==> src/rtl/impl_chk_pkg.sv <==
// Shared helpers for the multi-channel implication window checker:
// saturating add, popcount and parameter validation.
package impl_chk_pkg;

    localparam int unsigned MAX_CNT_W = 32;
    localparam int unsigned MAX_WIN   = 64;

    function automatic logic [MAX_CNT_W-1:0] sat_add(
        input logic [MAX_CNT_W-1:0] cnt,
        input logic [MAX_CNT_W-1:0] inc,
        input int                   width
    );
        logic [MAX_CNT_W:0] sum;
        logic [MAX_CNT_W:0] limit;
        sum   = {1'b0, cnt} + {1'b0, inc};
        limit = '0;
        for (int i = 0; i < MAX_CNT_W; i++) begin
            limit[i] = (i < width);
        end
        return (sum > limit) ? limit[MAX_CNT_W-1:0] : sum[MAX_CNT_W-1:0];
    endfunction

    function automatic logic [MAX_CNT_W-1:0] popcount(input logic [MAX_WIN-1:0] mask);
        logic [MAX_CNT_W-1:0] n;
        n = '0;
        for (int i = 0; i < MAX_WIN; i++) begin
            n = n + MAX_CNT_W'(mask[i]);
        end
        return n;
    endfunction

    // The window must be non-empty, start at or after 0 and fit the popcount mask.
    function automatic bit params_valid(input int nch, input int min_dly,
                                        input int max_dly, input int cnt_w);
        return (nch > 0) && (min_dly >= 0) && (max_dly >= 1) && (max_dly >= min_dly) &&
               (max_dly < MAX_WIN) && (cnt_w >= 1) && (cnt_w <= MAX_CNT_W);
    endfunction

endpackage

==> src/rtl/impl_chk_chan.sv <==
// One channel of the checker: pending-attempt shift vector, pass/fail
// resolution against the [MIN_DLY:MAX_DLY] window, and saturating counters.
module impl_chk_chan
    import impl_chk_pkg::*;
#(
    parameter int MIN_DLY = 1,
    parameter int MAX_DLY = 3,
    parameter int CNT_W   = 16
) (
    input  logic             clk_i,
    input  logic             rst_ni,
    input  logic             clr_i,
    input  logic             a_i,
    input  logic             b_i,
    output logic             pass_pulse_o,
    output logic             fail_pulse_o,
    output logic             fail_now_o,
    output logic [CNT_W-1:0] pass_cnt_o,
    output logic [CNT_W-1:0] fail_cnt_o
);

    logic [MAX_DLY:1] pend_q, pend_d;
    logic [MAX_DLY:0] age;
    logic [MAX_DLY:0] passVec;
    logic             failNow;
    logic             passPulse_q, passPulse_d;
    logic             failPulse_q, failPulse_d;
    logic [CNT_W-1:0] passCnt_q, passCnt_d;
    logic [CNT_W-1:0] failCnt_q, failCnt_d;

    // age[0] is the attempt launched this edge; every attempt inside the window passes on b.
    always_comb begin
        age     = {pend_q, a_i};
        passVec = '0;
        for (int k = 0; k <= MAX_DLY; k++) begin
            passVec[k] = b_i && age[k] && (k >= MIN_DLY);
        end
        failNow = age[MAX_DLY] && !passVec[MAX_DLY];

        pend_d      = '0;
        passPulse_d = 1'b0;
        failPulse_d = 1'b0;
        passCnt_d   = '0;
        failCnt_d   = '0;
        if (!clr_i) begin
            pend_d      = age[MAX_DLY-1:0] & ~passVec[MAX_DLY-1:0];
            passPulse_d = |passVec;
            failPulse_d = failNow;
            passCnt_d   = CNT_W'(sat_add(MAX_CNT_W'(passCnt_q),
                                         popcount(MAX_WIN'(passVec)), CNT_W));
            failCnt_d   = CNT_W'(sat_add(MAX_CNT_W'(failCnt_q),
                                         MAX_CNT_W'(failNow), CNT_W));
        end
    end

    always_ff @(posedge clk_i or negedge rst_ni) begin
        if (!rst_ni) begin
            pend_q      <= '0;
            passPulse_q <= 1'b0;
            failPulse_q <= 1'b0;
            passCnt_q   <= '0;
            failCnt_q   <= '0;
        end else begin
            pend_q      <= pend_d;
            passPulse_q <= passPulse_d;
            failPulse_q <= failPulse_d;
            passCnt_q   <= passCnt_d;
            failCnt_q   <= failCnt_d;
        end
    end

    assign fail_now_o   = failNow && !clr_i;
    assign pass_pulse_o = passPulse_q;
    assign fail_pulse_o = failPulse_q;
    assign pass_cnt_o   = passCnt_q;
    assign fail_cnt_o   = failCnt_q;

endmodule

==> config.mk <==
export PLATFORM = ihp-sg13g2
export DESIGN_NAME = impl_chk_chan
export DESIGN_NICKNAME = d
export VERILOG_FILES = /design/src/rtl/impl_chk_pkg.sv /design/src/rtl/impl_chk_chan.sv
export SDC_FILE = /design/constraint.sdc
export NUM_CORES = 1
export LEC_CHECK = 0
export BUFFER_PORTS_ARGS = -buffer_cell sg13g2_buf_2
export CORE_ASPECT_RATIO = 1.1
export CORE_MARGIN = 25
export CORE_UTILIZATION = 56
export CTS_BUF_LIST = sg13g2_buf_16
export CTS_CLUSTER_DIAMETER = 120
export CTS_CLUSTER_SIZE = 8
export DETAILED_ROUTE_END_ITERATION = 7
export HOLD_SLACK_MARGIN = 0.03
export PLACE_DENSITY = 0.82
export SYNTH_ARGS = -nofsm -noshare
export SYNTH_HDL_FRONTEND = slang
export SYNTH_SLANG_ARGS = --single-unit
export TNS_END_PERCENT = 1
==> constraint.sdc <==
create_clock -name clk_i -period 1.5 [get_ports clk_i]
set_input_delay 0.075 -clock clk_i [delete_from_list [all_inputs] [get_ports clk_i]]
set_output_delay 0.075 -clock clk_i [all_outputs]
set_load 0.03 [all_outputs]
==> results of run 1 <==
==> registers in the layout, summed over array words and instances, names as in the netlist <==
name          flops
pend_q            3
pass_pulse_o      1
fail_pulse_o      1
fail_cnt_o       16
pass_cnt_o       16
==> final timing paths <==
path | startpoint | to | slack (ps) | cells after the start
worst min register to register | fail_cnt_o[9]$_DFF_PN0_ | fail_cnt_o[9]$_DFF_PN0_ | 320 | 2
worst max-delay path | pend_q[3]$_DFF_PN0_ | fail_cnt_o[1]$_DFF_PN0_ | 170 | 6
worst max register to register | pend_q[3]$_DFF_PN0_ | fail_cnt_o[1]$_DFF_PN0_ | 170 | 6
min in group asynchronous | rst_ni | pass_cnt_o[4]$_DFF_PN0_ | 160 | 1
max in group asynchronous | rst_ni | fail_cnt_o[8]$_DFF_PN0_ | 900 | 3
worst min-delay path | a_i | pend_q[1]$_DFF_PN0_ | 80 | 2
==> logic make-up after synthesis <==
| group | synth area share |
|---|---|
| xor gates and xnor gates | 0.0482 |
| AOI/OAI and AO/OA | 0.114 |
| DFF | 0.502 |
| muxes | 0.0151 |
| buffers and inverters | 0.0598 |
| and+or+nand+nor | 0.261 |
==> layer usage <==
metal / track usage / up-vias / part of all wire
Metal5: 0 / - / 0
Metal4: 0 / 0 / 0.017
Metal3: 0.0883 / 28 / 0.44
Metal2: 0.151 / 802 / 0.54
Metal1: - / 913 / -
==> through the flow <==
step	util	cells	area, µm²	setup slack (ps)
floorplan	-	210	3610	232
global placement	0.662	259	3990	256
detailed placement	0.662	259	3990	199
CTS	0.733	271	4410	181
global route	0.733	271	4410	51.0
finish	0.733	271	4410	172
==> layout make-up <==
type / instances / area (µm²)
fill: 277 / 1610
inverter: 15 / 81.6
clock inverter: 3 / 16.3
multi-input combinational: 147 / 1580
timing repair buffer: 60 / 510
clock buffer: 9 / 408
sequential: 37 / 1810
==> power groups by stage <==
| stage | combinational, mW | clock (mW) | sequential, mW |
|---|---|---|---|
| floorplan | 0.0194 | 0 | 1.36 |
| global placement | 0.0526 | 0 | 1.36 |
| detailed placement | 0.0536 | 0 | 1.36 |
| CTS | 0.0540 | 1.22 | 1.35 |
| global route | 0.0594 | 1.26 | 1.35 |
| finish | 0.0532 | 1.20 | 1.35 |
==> layout by cell type, fill, tap and decap left out, drive strengths merged <==
cell type,netlist,final
a21o,4,4
a21oi,25,25
a221oi,8,8
and2,12,12
and3,7,7
and4,9,9
buf,11,69
dfrbpq,37,37
inv,15,18
mux2,3,3
nand2,7,7
nand2b,1,1
nand3,10,10
nand3b,1,1
nand4,16,16
nor2,10,10
nor2b,5,5
nor3,9,9
nor4,3,3
o21ai,2,2
or2,2,2
or4,1,1
xnor2,8,8
xor2,4,4
==> impl_metrics.yaml, run 1 <==
clock_tree:
  holdBufCountCts: 0
  clock_sinks: 37
  insertion_delay_ps: 160
  clockBufferDepth: 2
  cts_setup_buffers: 0
  clk_pin_slew_ps: 20
  cts_root_buffer: "buf_16"
  numCtsBuffers: 9
  htreeDepth: 3
  cts_tree: "done"
  cts_resized: 0
floorplanning:
  well_tap_count: 0
  die_h_um: 134
  die_area_um2: 17000
  start_util: 0.600
  core-area_um2: 6020
  rows: 21
  io-pin-count: 40
  fp.dieW_um: 127
setup_path:
  critical_path_class: "reg -> reg"
  cp-start-kind: "register"
  critPathBufInv: 1
  cp_top_family: "simple AND/OR/NAND/NOR gates"
  path_max_fanout: 8
  cp_cell_sequence: "nand3b_1 > nor3_2 > and4_1 > nand2_2 > buf_1 > a21oi_1"
  slowest_delay_ps: 250
  cp.arrival_ps: 1360
  crit_required_ps: 1530
  crit_slowest_cell: "dfrbpq_1"
  crit_path_end_kind: "register"
global_route:
  grt_pass1_wl_um: 11000
  grt_max_degree: 9
  grt_usage: 0.0581
  antenna_found_initial: 0
  grt_pass1_vias: 1791
  overflow: 0
power:
  pwr-share-seq: 0.518
  total_leakage_power_nw: 129
  p_per_area_nw_per_um2: 591
  switching_share: 0.141
  ir_drop_mv: 3.19
  total_power_mw: 2.61
  switchingPower_mw: 0.368
  clkPwrFrac: 0.462
  combPwrFrac: 0.020
  intPower_mw: 2.24
sta:
  final.setup_skew_ps: 2.13
  slew_headroom: 0.864
  setup_tns_ps: 0
  post-route-min-period_ps: 1330
  drv_fanout: 0
  finalMaxSlewViolations: 0
  hold_viol: 0
  finalSetupViolCount: 0
  rsz0062_at_grt: "false"
  worst_pin_slew_ps: 341
  finalCritPeriodShare: 0.885
  fmax_ghz: 0.753
  hold_ws_ps: 77.7
synthesis:
  syn_nets: 215
  yosysWarnings: 1
  yosysTopAreaCell: "dfrbpq_1"
  syn-cell-area_um2: 3610
  synth_cell_types: 29
  synth_area_leaders: "dfrbpq_1, a21oi_1, nand4_1"
  ys.flop_type: "dfrbpq_1"
  synth_common_cells: "dfrbpq_1, a21oi_1, nand4_1"
  synth.top_cell.area_share: 0.502
  syn_inst: 210
  ys_ff_latch: 37
  ys_seq_area_frac: 0.502
  yosysMostFrequentCell: "dfrbpq_1"
  synth_area_per_cell_um2: 17.2
finish:
  area_growth_pct: 22.1
  drive_above_1_share: 0.196
  num-nets-final: 275
  diodes: 0
detailed_routing:
  wire_per_inst_um: 24.6
  postRouteAntennaNets: 0
  via_count: 1743
  wl_metal4_um: 112
  vias_per_cell: 6.43
  dr.pass1.iters: 4
  drtIter0Drc: 158
  wl_um: 6660
  wl_metal3_um: 2920
  drc: 0
  wirelength_metal2_um: 3630
placed_design:
  io_buffer_count: 39
  routabilityCongestion: 0.510
  hpwl_um: 5150
status:
  status: "completed"
run:
  maxCapViolCount: 0
hold_path:
  min_path_type: "in -> reg"
Note: power is estimated with default switching activity, not from simulation.
==> inputs of run 2 (changes only) <==
--- a/config.mk
+++ b/config.mk
@@ -7,7 +7,6 @@
 export LEC_CHECK = 0
 export BUFFER_PORTS_ARGS = -buffer_cell sg13g2_buf_2
 export CORE_ASPECT_RATIO = 1.1
-export CORE_MARGIN = 25
 export CORE_UTILIZATION = 56
 export CTS_BUF_LIST = sg13g2_buf_16
 export CTS_CLUSTER_DIAMETER = 120
@@ -15,6 +14,7 @@
 export DETAILED_ROUTE_END_ITERATION = 7
 export HOLD_SLACK_MARGIN = 0.03
 export PLACE_DENSITY = 0.82
+export REMOVE_ABC_BUFFERS = 1
 export SYNTH_ARGS = -nofsm -noshare
 export SYNTH_HDL_FRONTEND = slang
 export SYNTH_SLANG_ARGS = --single-unit
==> run 2 against run 1 <==
Compared with the run above: worst hold slack worse by 12 ps; final cell count up 0.37%; critical path depth down 1; maximum frequency up 0.63%; sequential power about the same; total power down 0.14%; sequential cell count unchanged; sequential share of layout area down 0.051 points; count of clock-buffer cells in the layout unchanged.
==> impl_metrics.yaml, run 2 (synthesis results as in run 1) <==
sta:
  finalCritPeriodShare: 0.880
  rsz0062_at_grt: "false"
  fmax_ghz: 0.758
  hold_viol: 0
  drv_fanout: 0
  post-route-min-period_ps: 1320
  final.setup_skew_ps: 4.02
  hold_ws_ps: 65.5
  finalMaxSlewViolations: 0
  worst_pin_slew_ps: 303
  setup_tns_ps: 0
  slew_headroom: 0.879
  finalSetupViolCount: 0
power:
  p_per_area_nw_per_um2: 589
  ir_drop_mv: 2.87
  total_leakage_power_nw: 131
clock_tree:
  insertion_delay_ps: 160
  clk_pin_slew_ps: 20
  numCtsBuffers: 9
  clock_sinks: 37
  clockBufferDepth: 2
  htreeDepth: 3
  cts_tree: "done"
  cts_root_buffer: "buf_16"
global_route:
  antenna_found_initial: 0
  grt_max_degree: 9
  grt_pass1_vias: 1663
  grt_usage: 0.0699
  overflow: 0
  grt_pass1_wl_um: 10300
setup_path:
  crit_slowest_cell: "and4_1"
  critical_path_class: "reg -> reg"
  path_max_fanout: 8
  critPathBufInv: 0
  crit_path_end_kind: "register"
  cp_top_family: "simple AND/OR/NAND/NOR gates"
  crit_top_cell: "and3_1"
  cp.arrival_ps: 1330
  cp-start-kind: "register"
  crit_required_ps: 1510
  slowest_delay_ps: 260
  cp_cell_sequence: "and4_1 > and3_1 > and3_1 > nand3_1 > a221oi_1"
floorplanning:
  rows: 21
  core-area_um2: 6060
  well_tap_count: 0
  die_h_um: 119
  start_util: 0.596
  die_area_um2: 13300
  fp.dieW_um: 112
  io-pin-count: 40
run:
  maxCapViolCount: 0
status:
  status: "completed"
detailed_routing:
  drtIter0Drc: 158
  postRouteAntennaNets: 0
  dr.pass1.iters: 5
  drc: 0
  vias_per_cell: 6.36
  via_count: 1729
  wl_metal3_um: 2660
  wire_per_inst_um: 23.3
  wl_um: 6350
  wl_metal4_um: 124
  wirelength_metal2_um: 3560
placed_design:
  routabilityCongestion: 0.476
  io_buffer_count: 39
  hpwl_um: 4820
finish:
  diodes: 0
  num-nets-final: 276
  area_growth_pct: 22.3
  drive_above_1_share: 0.191
  final_common_cell: "buf_2"
  layout_common_cells: "buf_2, dfrbpq_1, a21oi_1"
hold_path:
  min_path_type: "in -> reg"
-- run 2: cell types whose count changed in the layout (fill, tap and decap cells not counted), sizes merged --
| cell | delta |
|---|---|
| buf | +1 |
-- run 2: per-stage QoR --
stage / setup slack, ps / cells / util / total power [mW] / instance area [µm²]
2_1_floorplan: 131 / 199 / - / 1.37 / 3480
3_3_place_gp: 209 / 258 / 0.657 / 1.41 / 3980
3_5_place_dp: 169 / 258 / 0.657 / 1.41 / 3980
4_1_cts: 135 / 270 / 0.727 / 2.62 / 4400
5_1_grt: 66.1 / 272 / 0.729 / 2.66 / 4420
6_report: 181 / 272 / 0.729 / 2.60 / 4420
-- run 2: final timing paths --
path,start,to,slack (ps),cells past startpoint
setup / recovery,pass_cnt_o[3]$_DFF_PN0_,pass_cnt_o[14]$_DFF_PN0_,180,5
hold reg to reg,pass_cnt_o[6]$_DFF_PN0_,pass_cnt_o[6]$_DFF_PN0_,310,2
max in group asynchronous,rst_ni,fail_cnt_o[2]$_DFF_PN0_,890,3
hold / removal,a_i,pend_q[1]$_DFF_PN0_,70,2
min in group asynchronous,rst_ni,pass_cnt_o[6]$_DFF_PN0_,180,1
setup reg to reg,pass_cnt_o[3]$_DFF_PN0_,pass_cnt_o[14]$_DFF_PN0_,180,5
-- run 2: layer usage --
metal | up-vias | part of all wire | global-route usage
Metal5 | - | 0 | 0
Metal4 | 0 | 0.020 | 0
Metal3 | 30 | 0.42 | 0.101
Metal2 | 779 | 0.56 | 0.190
Metal1 | 920 | - | -
-- run 2: worst reg2reg max path: stages (launching register included) --
cell and delay, ps:
dfrbpq_1 250, and4_1 260, and3_1 230, and3_1 180
nand3_1 90, a221oi_1 170
-- run 2: cell type report --
class                   count  area [µm²]
fillers                   277        1640
multi-input cells         147        1580
flip-flops and latches     37        1810
clock buffers               9         408
inverters                  15        81.6
clock inverters             3        16.3
repair buffers             61         515
-- run 2: timing repair --
action                                  in CTS  in global routing
resized for setup                            0                  0
endpoints found under the setup margin       0                  3
hold buffers                                 0                  0
setup buffers                                0                  2
-- run 2: power breakdown --
group / total [mW] / internal, mW / switching (mW)
registers: 1.35 / 1.34 / 0.00516
clock network: 1.20 / 0.875 / 0.325
logic: 0.0519 / 0.0176 / 0.0343
